## config.mk

```make
export PLATFORM = ihp-sg13g2
export DESIGN_NAME = score_neighbour_fetch
export DESIGN_NICKNAME = d
export VERILOG_FILES = /design/src/rtl/nw_score_pkg.sv /design/src/rtl/rd_lat_pipe.sv /design/src/rtl/score_neighbour_fetch.sv
export SDC_FILE = /design/constraint.sdc
export NUM_CORES = 1
export LEC_CHECK = 0
export ABC_AREA = 1
export BUFFER_PORTS_ARGS = -buffer_cell sg13g2_buf_2
export CORE_MARGIN = 20
export CORE_UTILIZATION = 42
export DETAILED_ROUTE_END_ITERATION = 6
export RECOVER_POWER = 50
export SLEW_MARGIN = 10
export SYNTH_ARGS = -nofsm -noshare
export SYNTH_HDL_FRONTEND = slang
export SYNTH_SLANG_ARGS = --single-unit
```

## constraint.sdc

```tcl
create_clock -name clk -period 5.45 [get_ports clk]
set_input_delay 1.09 -clock clk [delete_from_list [all_inputs] [get_ports clk]]
set_output_delay 1.09 -clock clk [all_outputs]
set_load 0.03 [all_outputs]
```

## src/rtl/nw_score_pkg.sv

```systemverilog
// Shared types and constants for the score neighbour fetch stage.
package nw_score_pkg;

  typedef enum logic [1:0] {
    ST_IDLE  = 2'd0,
    ST_ISSUE = 2'd1,
    ST_DRAIN = 2'd2,
    ST_HOLD  = 2'd3
  } state_e;

  localparam int unsigned TAG_W = 2;

  localparam logic [TAG_W-1:0] SLOT_DIAG = 2'd0;
  localparam logic [TAG_W-1:0] SLOT_LEFT = 2'd1;
  localparam logic [TAG_W-1:0] SLOT_UP   = 2'd2;

endpackage

```

## src/rtl/rd_lat_pipe.sv

```systemverilog
// Delay line carrying {valid, slot tag} alongside the score RAM read latency.
module rd_lat_pipe
  import nw_score_pkg::*;
#(
  parameter int unsigned DEPTH = 1
) (
  input  logic             clk,
  input  logic             rst,
  input  logic             in_valid_i,
  input  logic [TAG_W-1:0] in_tag_i,
  output logic             out_valid_o,
  output logic [TAG_W-1:0] out_tag_o
);

  logic [DEPTH-1:0]            vld_q;
  logic [DEPTH-1:0][TAG_W-1:0] tag_q;

  // Shift tag stages; reset drops every in-flight read
  always_ff @(posedge clk or posedge rst) begin
    if (rst) begin
      vld_q <= '0;
      tag_q <= '0;
    end else begin
      vld_q[0] <= in_valid_i;
      tag_q[0] <= in_tag_i;
      for (int unsigned k = 1; k < DEPTH; k++) begin
        vld_q[k] <= vld_q[k-1];
        tag_q[k] <= tag_q[k-1];
      end
    end
  end

  assign out_valid_o = vld_q[DEPTH-1];
  assign out_tag_o   = tag_q[DEPTH-1];

endmodule

```

## src/rtl/score_neighbour_fetch.sv

```systemverilog
// Fetches diag/left/up neighbour scores for one NW cell and hands them out
// on a valid/ready port. Optional macro DIAG_REUSE_EN: reuse the previous
// up score as diag when requests walk along a row.
module score_neighbour_fetch
  import nw_score_pkg::*;
#(
  parameter int unsigned SCORE_W = 9,
  parameter int unsigned N_ROWS  = 16,
  parameter int unsigned N_COLS  = 16,
  parameter int unsigned RD_LAT  = 1,
  parameter int unsigned ADDR_W  = $clog2((N_ROWS + 1) * (N_COLS + 1))
) (
  input  logic               clk,
  input  logic               rst,
  input  logic               req_valid,
  output logic               req_ready,
  input  logic [ADDR_W-1:0]  req_addr,
  output logic               ram_rd_en,
  output logic [ADDR_W-1:0]  ram_rd_addr,
  input  logic [SCORE_W-1:0] ram_rd_data,
  output logic               out_valid,
  input  logic               out_ready,
  output logic [SCORE_W-1:0] diag,
  output logic [SCORE_W-1:0] left,
  output logic [SCORE_W-1:0] up
);

  localparam logic [ADDR_W-1:0] OFS_DIAG = ADDR_W'(N_COLS + 2);
  localparam logic [ADDR_W-1:0] OFS_UP   = ADDR_W'(N_COLS + 1);
  localparam logic [ADDR_W-1:0] OFS_LEFT = ADDR_W'(1);

  state_e             state_q;
  logic [ADDR_W-1:0]  idx_q;
  logic [TAG_W-1:0]   slot_q;
  logic               req_ready_q;
  logic               ram_rd_en_q;
  logic [ADDR_W-1:0]  ram_rd_addr_q;
  logic               out_valid_q;
  logic [SCORE_W-1:0] diag_q, left_q, up_q;
  logic [SCORE_W-1:0] diag_buf_q, left_buf_q;

  logic               pipe_vld;
  logic [TAG_W-1:0]   pipe_tag;

`ifdef DIAG_REUSE_EN
  logic               reuse_vld_q;
  logic [ADDR_W-1:0]  prev_idx_q;
  logic [SCORE_W-1:0] prev_up_q;
`endif

  // Tag of each issued read emerges exactly when its data returns
  rd_lat_pipe #(
    .DEPTH (RD_LAT)
  ) u_rd_lat_pipe (
    .clk         (clk),
    .rst         (rst),
    .in_valid_i  (ram_rd_en_q),
    .in_tag_i    (slot_q),
    .out_valid_o (pipe_vld),
    .out_tag_o   (pipe_tag)
  );

  // Request/issue/drain/hold sequencing with registered outputs
  always_ff @(posedge clk or posedge rst) begin
    if (rst) begin
      state_q       <= ST_IDLE;
      idx_q         <= '0;
      slot_q        <= SLOT_DIAG;
      req_ready_q   <= 1'b1;
      ram_rd_en_q   <= 1'b0;
      ram_rd_addr_q <= '0;
      out_valid_q   <= 1'b0;
      diag_q        <= '0;
      left_q        <= '0;
      up_q          <= '0;
      diag_buf_q    <= '0;
      left_buf_q    <= '0;
`ifdef DIAG_REUSE_EN
      reuse_vld_q   <= 1'b0;
      prev_idx_q    <= '0;
      prev_up_q     <= '0;
`endif
    end else begin
      // Early slots park in buffers so delivered outputs stay untouched
      if (pipe_vld && (pipe_tag == SLOT_DIAG)) diag_buf_q <= ram_rd_data;
      if (pipe_vld && (pipe_tag == SLOT_LEFT)) left_buf_q <= ram_rd_data;

      case (state_q)
        ST_IDLE: begin
          if (req_valid) begin
            idx_q       <= req_addr;
            req_ready_q <= 1'b0;
            ram_rd_en_q <= 1'b1;
            state_q     <= ST_ISSUE;
`ifdef DIAG_REUSE_EN
            if (reuse_vld_q && (req_addr == prev_idx_q + ADDR_W'(1))) begin
              diag_buf_q    <= prev_up_q;
              slot_q        <= SLOT_LEFT;
              ram_rd_addr_q <= req_addr - OFS_LEFT;
            end else begin
              reuse_vld_q   <= 1'b0;
              slot_q        <= SLOT_DIAG;
              ram_rd_addr_q <= req_addr - OFS_DIAG;
            end
`else
            slot_q        <= SLOT_DIAG;
            ram_rd_addr_q <= req_addr - OFS_DIAG;
`endif
          end
        end

        ST_ISSUE: begin
          if (slot_q == SLOT_UP) begin
            ram_rd_en_q <= 1'b0;
            state_q     <= ST_DRAIN;
          end else begin
            slot_q <= slot_q + TAG_W'(1);
            if (slot_q == SLOT_DIAG) ram_rd_addr_q <= idx_q - OFS_LEFT;
            else                     ram_rd_addr_q <= idx_q - OFS_UP;
          end
        end

        ST_DRAIN: begin
          // Up is always the last slot back; publish the whole triple at once
          if (pipe_vld && (pipe_tag == SLOT_UP)) begin
            diag_q      <= diag_buf_q;
            left_q      <= left_buf_q;
            up_q        <= ram_rd_data;
            out_valid_q <= 1'b1;
            state_q     <= ST_HOLD;
          end
        end

        ST_HOLD: begin
          if (out_ready) begin
            out_valid_q <= 1'b0;
            req_ready_q <= 1'b1;
            state_q     <= ST_IDLE;
`ifdef DIAG_REUSE_EN
            reuse_vld_q <= 1'b1;
            prev_idx_q  <= idx_q;
            prev_up_q   <= up_q;
`endif
          end
        end

        default: state_q <= ST_IDLE;
      endcase
    end
  end

  assign req_ready   = req_ready_q;
  assign ram_rd_en   = ram_rd_en_q;
  assign ram_rd_addr = ram_rd_addr_q;
  assign out_valid   = out_valid_q;
  assign diag        = diag_q;
  assign left        = left_q;
  assign up          = up_q;

endmodule

```

# Word-level counts from Yosys, hierarchy flattened
# Cells that the tools add are included.
# Widths: inputs -> output; s select.
# op_classes
n_addsub	4
n_eq_ne	11
n_mux	21
n_reduce_logical	16
# op_table
cell	count
$mux 9	3
$pmux 9 s2	1
$sub 9x5->9 const B	2
$mux 2	6
$reduce_and 3->1	4
$ne 2x2->1 const B	5
$sub 9x1->9 const B	1
$eq 2x2->1 const B	4
$pmux 2 s4	1
$logic_not 2->1	3
$mux 1	6
$pmux 1 s2	3
$reduce_bool 2->1	3
$eq 2x1->1 const B	2
$pmux 2 s2	1
$reduce_and 2->1	2
$reduce_and 4->1	1
$logic_and 1x1->1	3
$add 2x1->2 const B	1
# totals
regBits	73
input_bits	22
word_cells	66

# Longest topological paths before layout
# Gate-level depths: netlist of run 1.
# depth
ltp_word	4
mapped_depth	9
depth_no_buf	9

# Modules after synthesis
# A second synthesis of run 1 with hierarchy kept.
# unflattened
hier_cells	311
area_unflattened_um2	5686.3
# modules_own_cells
mod	n_inst	cells_each	area_per_inst_um2	seq_area_each_um2
score_neighbour_fetch	1	307	5532.0	3429.2
rd_lat_pipe	1	4	154.2	147.0

# Worst setup path before layout of run 1
# Ideal clock, no wire load.
# synth_timing
path_kind	input port to flip-flop
startpoint	input req_addr[1]
endpoint	register ram_rd_addr_q[7], in the netlist ram_rd_addr[7]
arrival_time_ns	1.685
path_slack_ns	3.638
cell_stages	8
path_buffers	0
cell_sequence	nor3_1 > nor2_1 > nor2_2 > nand2_1 > xnor2_1 > a21oi_1 > nand2_1 > o21ai_1
# synth_via
elab_chain_len	3
# synth_lines
element	line_no	text
from (decl)	score_neighbour_fetch.sv:17	input logic [ADDR_W-1:0] req_addr,
$sub 9x5->9	score_neighbour_fetch.sv:107	ram_rd_addr_q <= req_addr - OFS_DIAG;
$mux 9	score_neighbour_fetch.sv:90	if (req_valid) begin
$pmux 9 s2	score_neighbour_fetch.sv:88	case (state_q)
to (signal assigned)	score_neighbour_fetch.sv:107	
to (signal assigned)	score_neighbour_fetch.sv:118	if (slot_q == SLOT_DIAG) ram_rd_addr_q <= idx_q - OFS_LEFT;
to (signal assigned)	score_neighbour_fetch.sv:119	else ram_rd_addr_q <= idx_q - OFS_UP;
to (decl)	score_neighbour_fetch.sv:37	logic [ADDR_W-1:0] ram_rd_addr_q;
# No other way between the ends. The select of a mux whose other input is x is not followed.
# A chain may end at the register's enable or synchronous reset.

==> metrics.txt, run 1 <==
worst rel slew slack=about nine tenths; first-pass GRT wire length=approximately 15 mm; logic gate share of total power=between 20% and 30%; most common flop cell mapped by yosys=dfrbpq_1; Clock power frac=between 15 and 20%; Area growth, synth to finish=18.6%; crit path kind=input pin to async pin; most used cell, CP=buf_1; unrepaired setup endpoints after global routing=no; pwr dens=around 310 nW/um2; Leak=roughly 440 nW; worst hold stages=0; multi-input logic area=1780 um2; Final Hold Fails=0; die area=approximately 24000 um2; number of global-route vias before repair=2400; ratio of cells with drive above 1 in the final layout=between 20% and 30%; mean post-synth cell area=approximately 18 um2; post-cts repair resize count=0; initial antenna violation count=0; row cnt=30; number of DRC markers in iteration 0=82; period utilization=33.2%; Post-CTS Hold Buffers=0; Req. time, crit path=~5.6 ns; sequential share of the synthesized area=a little over three fifths; Die Span Y=between 150 and 200 um; Final HPWL DP=around 7.6 mm; Final Slew Violations=0; Initial Utilization=a little over two fifths; YS warnings=1; GRT Residual Overflow=0; sequential power share=about 55%; Final TNS setup=0 ns; Power Internal=around 1.5 mW; Total Routing Usage GR=under 10%; crit-path max cell delay=0.21 ns; Die Width=between 150 and 200 um; pins over their fanout limit=1; Post-CTS Setup Inserts=0; CTS sink count=between 70 and 80; vias after detailed routing=roughly 2200; worst slew pin tran=around 0.26 ns; fin util=between 50% and 60%; Yosys cell types=25; Mapped Area=roughly 5700 um2; FF-to-FF path depth=6; Storage cell area=between 3000 and 4000 um2; worst clock skew=between 0.003 and 0.004 ns; drt drc=0; Setup WS pre-CTS=~3.3 ns; Tapcell Cnt=0; sw frac=roughly 28%; largest net degree at the start of global routing=17; wirelength, routed=9.69 mm; post-synth top area share=about 63%; switching power=just under 0.6 mW; Final #Nets=~430; Peak Freq=between 500 and 600 MHz; CTS tree=built; CP max stage cell=buf_1; CP cell instances=buf_2, inv_1, buf_1, buf_1, buf_1, buf_1; Period minus WS final=approximately 1.8 ns; critical path fanouts, max=7; cts bufs inserted=17; total core area=13200 um2; clk slew on worst S/H paths=~0.03 ns; Post-synth top cells=73 x dfrbpq_1, 58 x nand2_1, 47 x o21ai_1, 39 x inv_1, 19 x mux2_1; Avg WL per Cell=approximately 24 um; Yosys top cell by area=dfrbpq_1; root buffer cell=buf_4; CTS Buffer Depth=2; Worst setup SP type=input pin; synth top area cells=dfrbpq_1 63%, o21ai_1 7.5%, nand2_1 7.4%; Cells after Synth=~310; I/O pin cnt=61; H-tree depth=4; vias per inst=5.49; fin worst setup slack=~3.6 ns; final setup fails=0; max_cap viols=0; Fillers=756; Worst Path Arrival=between 1.5 and 2 ns; Final ANT Viol Nets=0; Skew-Pair Late Insertion Delay=roughly 0.32 ns; Antenna Diode Count=0; number of I/O port buffers=60; peak supply drop=around 0.005 V; r2r setup slk=4.22 ns; Worst setup EP type=async pin; Syn Nets=around 330; Yosys reg bits=73; failing checks=max-fanout violations; outcome=finished with violations; TritonRoute pass-1 iters=4; Final GP Congestion=0.495; HP Class=register to register; top-count cell post-synth=dfrbpq_1
-- cell families after synthesis --
logic type / synth area share (%)
compound gates: 10.6
xor+xnor: 1.02
buf+inv: 5.98
flops: 62.7
mux: 6.40
simple gates: 13.2
-- state kept, by name (all words and copies together) (netlist names), 2 cells and up --
name                     cells
left                         9
left_buf_q                   9
up                           9
diag                         9
u_rd_lat_pipe.out_tag_o      2
ram_rd_addr                  9
slot_q                       2
diag_buf_q                   9
idx_q                        9
state_q                      2
-- through the flow --
step                      hold slack [ns]  std cells  area [um2]  total power [mW]
final                               0.226        409        6760              2.12
after global routing                0.240        409        6760              2.23
after CTS                           0.231        409        6760              2.14
after detailed placement            0.224        385        6330              1.77
after global placement              0.218        385        6330              1.76
after floorplan                     0.214        309        5700              1.57
-- layout by cell type, fill, tap and decap left out --
cell | synthesis | layout
nor2b_1 | 2 | 2
a221oi_1 | 1 | 1
a22oi_1 | 3 | 3
a21oi_2 | 2 | 2
a21oi_1 | 10 | 10
nand2b_1 | 2 | 2
buf_1 | 7 | 28
buf_4 | 1 | 1
buf_8 | 1 | 16
mux2_1 | 19 | 19
o21ai_1 | 47 | 47
and3_1 | 1 | 1
nand3_1 | 15 | 15
nor3_1 | 4 | 4
mux2_2 | 1 | 1
inv_4 | 2 | 2
buf_2 | 2 | 59
nand2_1 | 58 | 58
a21o_1 | 1 | 1
nand4_1 | 1 | 1
nor2_2 | 2 | 2
nor2_1 | 11 | 11
inv_1 | 39 | 46
xnor2_1 | 4 | 4
dfrbpq_1 | 73 | 73
-- final timing paths --
kind                       startpoint                        end
min in group asynchronous         rst              left_buf_q[3]
max                               rst                    diag[1]
max in group clk            req_ready                  req_ready
max reg2reg                state_q[0]             ram_rd_addr[2]
min                         ram_rd_en  u_rd_lat_pipe.out_valid_o
min reg2reg                 ram_rd_en  u_rd_lat_pipe.out_valid_o
-- metal layers --
metal	global-route usage [%]	vias to the layer above	routed length [um]
Metal5	0	-	0
Metal3	9.01	9	4280
Metal1	-	1269	-
Metal2	14.1	967	5360
Metal4	0	0	50
-- layout make-up --
type | instances | area share (%)
Clock inverter | 7 | 0.563
Clock buffer | 17 | 5.80
Sequential cell | 73 | 52.9
Inverter | 41 | 3.46
Multi-Input combinational cell | 184 | 26.4
Timing Repair Buffer | 87 | 10.9
-- critical path, delay by kind of cell --
kind,cells,cell delay [ns]
buffers and inverters,6,0.88
-- power groups by stage --
stage / clock network [mW] / registers (mW) / logic, mW
floorplan: 0 / 1.28 / 0.291
global placement: 0 / 1.18 / 0.584
detailed placement: 0 / 1.18 / 0.594
CTS: 0.373 / 1.17 / 0.596
global route: 0.396 / 1.19 / 0.644
finish: 0.366 / 1.17 / 0.582
No activity file was read; power rests on OpenSTA's default activity.
==> inputs of run 2 (changes only) <==
==> constraint.sdc (replaced) <==
create_clock -name clk -period 1.7 [get_ports clk]
set_input_delay 0.34 -clock clk [delete_from_list [all_inputs] [get_ports clk]]
set_output_delay 0.34 -clock clk [all_outputs]
set_load 0.03 [all_outputs]
==> run 2 against run 1 <==
  * The run still ends with max-fanout violations unresolved
  * Critical endpoint is now ram_rd_addr[2]
  * Combinational power grew to 3.2 times the previous value
  * Highest routed layer unchanged
  * Register-to-register slack got worse by 3.8 ns
  * Worst hold slack worse by 0.045 ns
==> metrics.txt, run 2 (synthesized netlist as in run 1, its figures left out) <==
Final Hold Fails=0 (unchanged); Die Span Y=157 um (unchanged); wirelength, routed=9.70 mm (was 9.69 mm); Worst setup EP type=register (was async pin); period utilization=between 70% and 80%; vias per inst=5.68 (was 5.49); worst hold stages=2 (was 0); Placed Instance Area=6340 um2 (was 6330 um2); Period minus WS final=~1.3 ns; FF-to-FF path depth=8 (was 6); Skew-Pair Late Insertion Delay=0.33 ns (was 0.32 ns); row cnt=30 (unchanged); Storage cell area=3580 um2 (unchanged); crit path kind=register to register (was input pin to async pin); Tapcell Cnt=0 (unchanged); final setup fails=0 (unchanged); failing checks=max-fanout violations (unchanged); number of global-route vias before repair=2453 (was 2400); Worst setup SP type=register (was input pin); multi-input logic area=1780 um2 (unchanged); worst slew pin tran=0.290 ns (was 0.257 ns); I/O pin cnt=61 (unchanged); worst clock skew=0.00233 ns (was 0.00321 ns); total core area=13200 um2 (unchanged); Final #Nets=425 (was 426); Final HPWL DP=7.44 mm (was 7.59 mm); Post-CTS Setup Inserts=0 (unchanged); r2r setup slk=0.43 ns (was 4.22 ns); hold path start=req_valid (was ram_rd_en); Fillers=768 (was 756); Initial Utilization=43.3% (unchanged); CTS sink count=73 (unchanged); peak supply drop=0.0129 V (was 0.00506 V); Hold Path Sink=state_q[1] (was u_rd_lat_pipe.out_valid_o); Req. time, crit path=1.90 ns (was 5.61 ns); drt drc=0 (unchanged); unrepaired setup endpoints after global routing=no (unchanged); CTS tree=built (unchanged); max_cap viols=0 (unchanged); worst rel slew slack=88.4% (was 89.7%); pins over their fanout limit=1 (unchanged); Total Routing Usage GR=5.75% (was 5.63%); Leak=434 nW (was 439 nW); worst r2r src=state_q[1] (was state_q[0]); switching power=1.92 mW (was 0.590 mW); critical path fanouts, max=8 (was 7); vias after detailed routing=2319 (was 2245); Final Slew Violations=0 (unchanged); Worst Path Arrival=1.47 ns (was 1.97 ns); ratio of cells with drive above 1 in the final layout=20.6% (was 20.3%); number of DRC markers in iteration 0=109 (was 82); design area=6760 um2 (about the same); die area=24500 um2 (unchanged); largest net degree at the start of global routing=17 (unchanged); first-pass GRT wire length=15.5 mm (was 15.2 mm); CTS Buffer Depth=2 (unchanged); most frequent cells in the layout=73 x dfrbpq_1, 60 x buf_2, 58 x nand2_1 (was 73 x dfrbpq_1, 59 x buf_2, 58 x nand2_1); logic gate share of total power=27.7% (was 27.5%); Power Internal=4.89 mW (was 1.52 mW); Final GP Congestion=0.493 (was 0.495); initial antenna violation count=0 (unchanged); Final TNS setup=0 ns (unchanged); number of I/O port buffers=60 (unchanged); dpl cells=384 (was 385); r2r endpoint=ram_rd_addr[2] (unchanged); HP Class=input pin to register (was register to register); Final ANT Viol Nets=0 (unchanged); crit-path max cell delay=0.21 ns (about the same); Area growth, synth to finish=18.5% (was 18.6%); clk slew on worst S/H paths=0.03 ns (about the same); outcome=finished with violations (unchanged); CP cell instances=inv_1, nand2_1, inv_4, o21ai_1, nand2_1, buf_1, nand3_1, o21ai_1 (was buf_2, inv_1, buf_1, buf_1, buf_1, buf_1); H-tree depth=4 (unchanged); Avg WL per Cell=23.8 um (was 23.7 um); Post-CTS Hold Buffers=0 (unchanged); Antenna Diode Count=0 (unchanged); TritonRoute pass-1 iters=4 (unchanged); GRT Residual Overflow=0 (unchanged); most common cell after layout, fill and taps aside=dfrbpq_1 (unchanged); pwr dens=1010 nW/um2 (was 313 nW/um2); post-cts repair resize count=0 (unchanged); Peak Freq=about 790 MHz; sw frac=28.2% (was 27.9%); Clock power frac=17.3% (about the same); final std cells w/o fill=408 (was 409); CP max stage cell=nand2_1 (was buf_1); Die Width=157 um (unchanged); cts bufs inserted=17 (unchanged); sequential power share=54.9% (was 55.2%); root buffer cell=buf_4 (unchanged)
==> run 2: area by class of cell <==
| type | instances | share of cell area, % |
|---|---|---|
| inverters | 41 | 3.46 |
| clock inverters | 7 | 0.564 |
| multi-input cells | 184 | 26.4 |
| flip-flops and latches | 73 | 52.9 |
| repair buffers | 86 | 10.8 |
| clock buffers | 17 | 5.80 |
==> run 2: metrics by stage <==
stage	total power, mW	setup WS [ns]	hold WS [ns]	util, %
after floorplan	5.03	0.518	0.214	-
after global placement	5.66	0.439	0.215	48.1
after detailed placement	5.69	0.421	0.222	48.1
after CTS	6.88	0.420	0.170	51.4
after global routing	7.19	0.305	0.176	51.3
final	6.81	0.427	0.181	51.3
==> run 2: worst max path at each step <==
stage / to / startpoint / slack (ns)
6_report: ram_rd_addr[2] / state_q[1] / 0.43
3_3_place_gp: ram_rd_addr[7] / req_valid / 0.44
2_1_floorplan: diag[0] / rst / 0.52
5_1_grt: ram_rd_addr[3] / state_q[1] / 0.31
3_5_place_dp: ram_rd_addr[3] / req_valid / 0.42
4_1_cts: ram_rd_addr[2] / state_q[1] / 0.42
==> run 2: power groups by stage <==
stage,Combinational (mW),Sequential [mW],Clock (mW)
after floorplan,0.934,4.10,0
after global placement,1.89,3.77,0
after detailed placement,1.91,3.78,0
after CTS,1.93,3.76,1.20
after global routing,2.09,3.82,1.27
final,1.89,3.74,1.18
==> run 2: worst max-delay path, delay by kind of cell, from the launching register on <==
kind	cells	cell delay (ns)
simple gates	3	0.50
flops	1	0.19
compound gates	2	0.13
buf+inv	3	0.32
==> run 2: per-layer routing <==
metal	routed length [um]	track usage, %
Metal5	0	0
Metal4	65	0
Metal3	4270	9.11
Metal2	5360	14.5
==> inputs of run 3 (changes only) <==
==> constraint.sdc (replaced) <==
create_clock -name clk -period 1.3 [get_ports clk]
set_input_delay 0.26 -clock clk [delete_from_list [all_inputs] [get_ports clk]]
set_output_delay 0.26 -clock clk [all_outputs]
set_load 0.03 [all_outputs]
==> run 3 against run 2 <==
  * Non-clock buffer count rose by 8
  * Via count increased by 0.22%
  * The flow still finishes with violations (max-fanout violations)
  * Critical endpoint is now ram_rd_addr[8]
  * Clock power rose by 30%
  * Utilization grew 0.52 points
  * Count of clock-buffer cells in the layout unchanged
  * Critical path depth is the same
  * Critical path type unchanged
  * Fmax is 11% higher
  * Power up 31%
  * Flip-flop and latch count did not move
  * Combinational power up 33%
==> metrics.txt, run 3 (synthesized netlist as in run 1, its figures left out) <==
outcome=finished with violations (unchanged); failing checks=max-fanout violations (unchanged); unrepaired setup endpoints after global routing=no (unchanged); Final ANT Viol Nets=0 (unchanged); total power=8.93 mW (was 6.81 mW); number of global-route vias before repair=2500 (was 2453); Req. time, crit path=1.51 ns (was 1.90 ns); peak supply drop=0.0282 V (was 0.0129 V); Final HPWL DP=7.68 mm (was 7.44 mm); worst rel slew slack=90.7% (was 88.4%); WL Metal2=5.46 mm (was 5.36 mm); routed length on Metal4=101 um (was 65 um); post-cts repair resize count=0 (unchanged); initial antenna violation count=0 (unchanged); vias per inst=5.59 (was 5.68); Period minus WS final=1.14 ns (was 1.27 ns); Worst Path Arrival=1.36 ns (was 1.47 ns); critical path fanouts, max=5 (was 8); period utilization=87.8% (was 74.9%); GRT Residual Overflow=0 (unchanged); CTS sink count=73 (unchanged); Die Span Y=157 um (unchanged); Initial Utilization=43.3% (unchanged); Final GP Congestion=0.483 (was 0.493); dpl cells=392 (was 384); ratio of cells with drive above 1 in the final layout=20.2% (was 20.6%); most frequent cells in the layout=73 x dfrbpq_1, 60 x buf_2, 58 x nand2_1 (unchanged); largest net degree at the start of global routing=17 (unchanged); cts bufs inserted=17 (unchanged); Worst setup EP type=register (unchanged); Total Routing Usage GR=5.75% (unchanged); number of I/O port buffers=60 (unchanged); Area growth, synth to finish=19.7% (was 18.5%); Storage cell area=3580 um2 (unchanged); clk slew on worst S/H paths=0.03 ns (about the same); Avg WL per Cell=23.5 um (was 23.8 um); pins over their fanout limit=1 (unchanged); worst hold stages=2 (unchanged); vias after detailed routing=2324 (was 2319); crit path kind=register to register (unchanged); pwr dens=1310 nW/um2 (was 1010 nW/um2); max_cap viols=0 (unchanged); crit-path max cell delay=0.22 ns (was 0.21 ns); top routing layer in use=Metal5 (was Metal4); Metal3 WL=4.20 mm (was 4.27 mm); Post-CTS Hold Buffers=0 (unchanged); CTS tree=built (unchanged); CTS Buffer Depth=2 (unchanged); HP Class=input pin to register (unchanged); Die Width=157 um (unchanged); final std cells w/o fill=416 (was 408); wirelength, routed=9.78 mm (was 9.70 mm); Final Hold Fails=0 (unchanged); kind of cell adding the most delay to the critical path=simple AND/OR/NAND/NOR gates (unchanged); Peak Freq=876 MHz (was 786 MHz); root buffer cell=buf_4 (unchanged); crit path buf inv count=0 (was 3); multi-input logic area=1780 um2 (unchanged); Leak=433 nW (was 434 nW); Worst setup SP type=register (unchanged); worst clock skew=0.00277 ns (was 0.00233 ns); Setup WS pre-CTS=0.145 ns (was 0.421 ns); total core area=13200 um2 (unchanged); Tapcell Cnt=0 (unchanged); CP cell instances=nor2_2, nand3_1, a21oi_2, nand3_1, nor2_1, nand2_1, nand3_1, a21oi_2 (was inv_1, nand2_1, inv_4, o21ai_1, nand2_1, buf_1, nand3_1, o21ai_1); fin worst setup slack=0.158 ns (was 0.427 ns); Final #Nets=433 (was 425); Fillers=764 (was 768); final setup fails=0 (unchanged); Post-CTS Setup Inserts=0 (unchanged); first-pass GRT wire length=15.6 mm (was 15.5 mm); Final Slew Violations=0 (unchanged); FF-to-FF path depth=8 (unchanged); Antenna Diode Count=0 (unchanged); H-tree depth=4 (unchanged); hold_ws=0.100 ns (was 0.181 ns); most common cell after layout, fill and taps aside=dfrbpq_1 (unchanged); CP max stage cell=dfrbpq_1 (was nand2_1); die area=24500 um2 (unchanged); most used cell, CP=nand3_1; Skew-Pair Late Insertion Delay=0.33 ns (about the same); row cnt=30 (unchanged); worst slew pin tran=0.232 ns (was 0.290 ns); number of DRC markers in iteration 0=105 (was 109); drt drc=0 (unchanged); Stages on worst setup path=8 (unchanged); TritonRoute pass-1 iters=4 (unchanged); I/O pin cnt=61 (unchanged); Final TNS setup=0 ns (unchanged)
run 3: routing by layer:
| metal | vias to the layer above | track usage (%) |
|---|---|---|
| Metal2 | 1014 | 14.7 |
| Metal4 | 2 | 0 |
| Metal3 | 27 | 8.93 |
| Metal1 | 1281 | - |
| Metal5 | - | 0 |
run 3: final cells by class:
type / instances / area share [%]
clock buffer: 17 / 5.74
multi-input combinational: 184 / 26.1
inverter: 41 / 3.35
clock inverter: 7 / 0.558
timing repair buffer: 94 / 11.8
sequential: 73 / 52.4
run 3: path summary, 6_finish.rpt:
check	endpoint	slack (ns)	start
max in group asynchronous	idx_q[3]	0.50	rst
min	state_q[1]	0.10	req_valid
min in group asynchronous	ram_rd_addr[2]	0.27	rst
max	ram_rd_addr[8]	0.16	idx_q[0]
max reg2reg	ram_rd_addr[8]	0.16	idx_q[0]
min reg2reg	u_rd_lat_pipe.out_valid_o	0.23	ram_rd_en
run 3: stage by stage:
step	util, %	cell area (um2)
6_report	51.8	6830
5_1_grt	51.8	6830
4_1_cts	52.1	6860
3_5_place_dp	48.8	6430
3_3_place_gp	48.8	6430
2_1_floorplan	-	5700
run 3: where the power goes:
group          internal [mW]  switching, mW
logic                  0.978           1.53
clock network          0.942          0.585
registers               4.52          0.370
total                   6.44           2.49
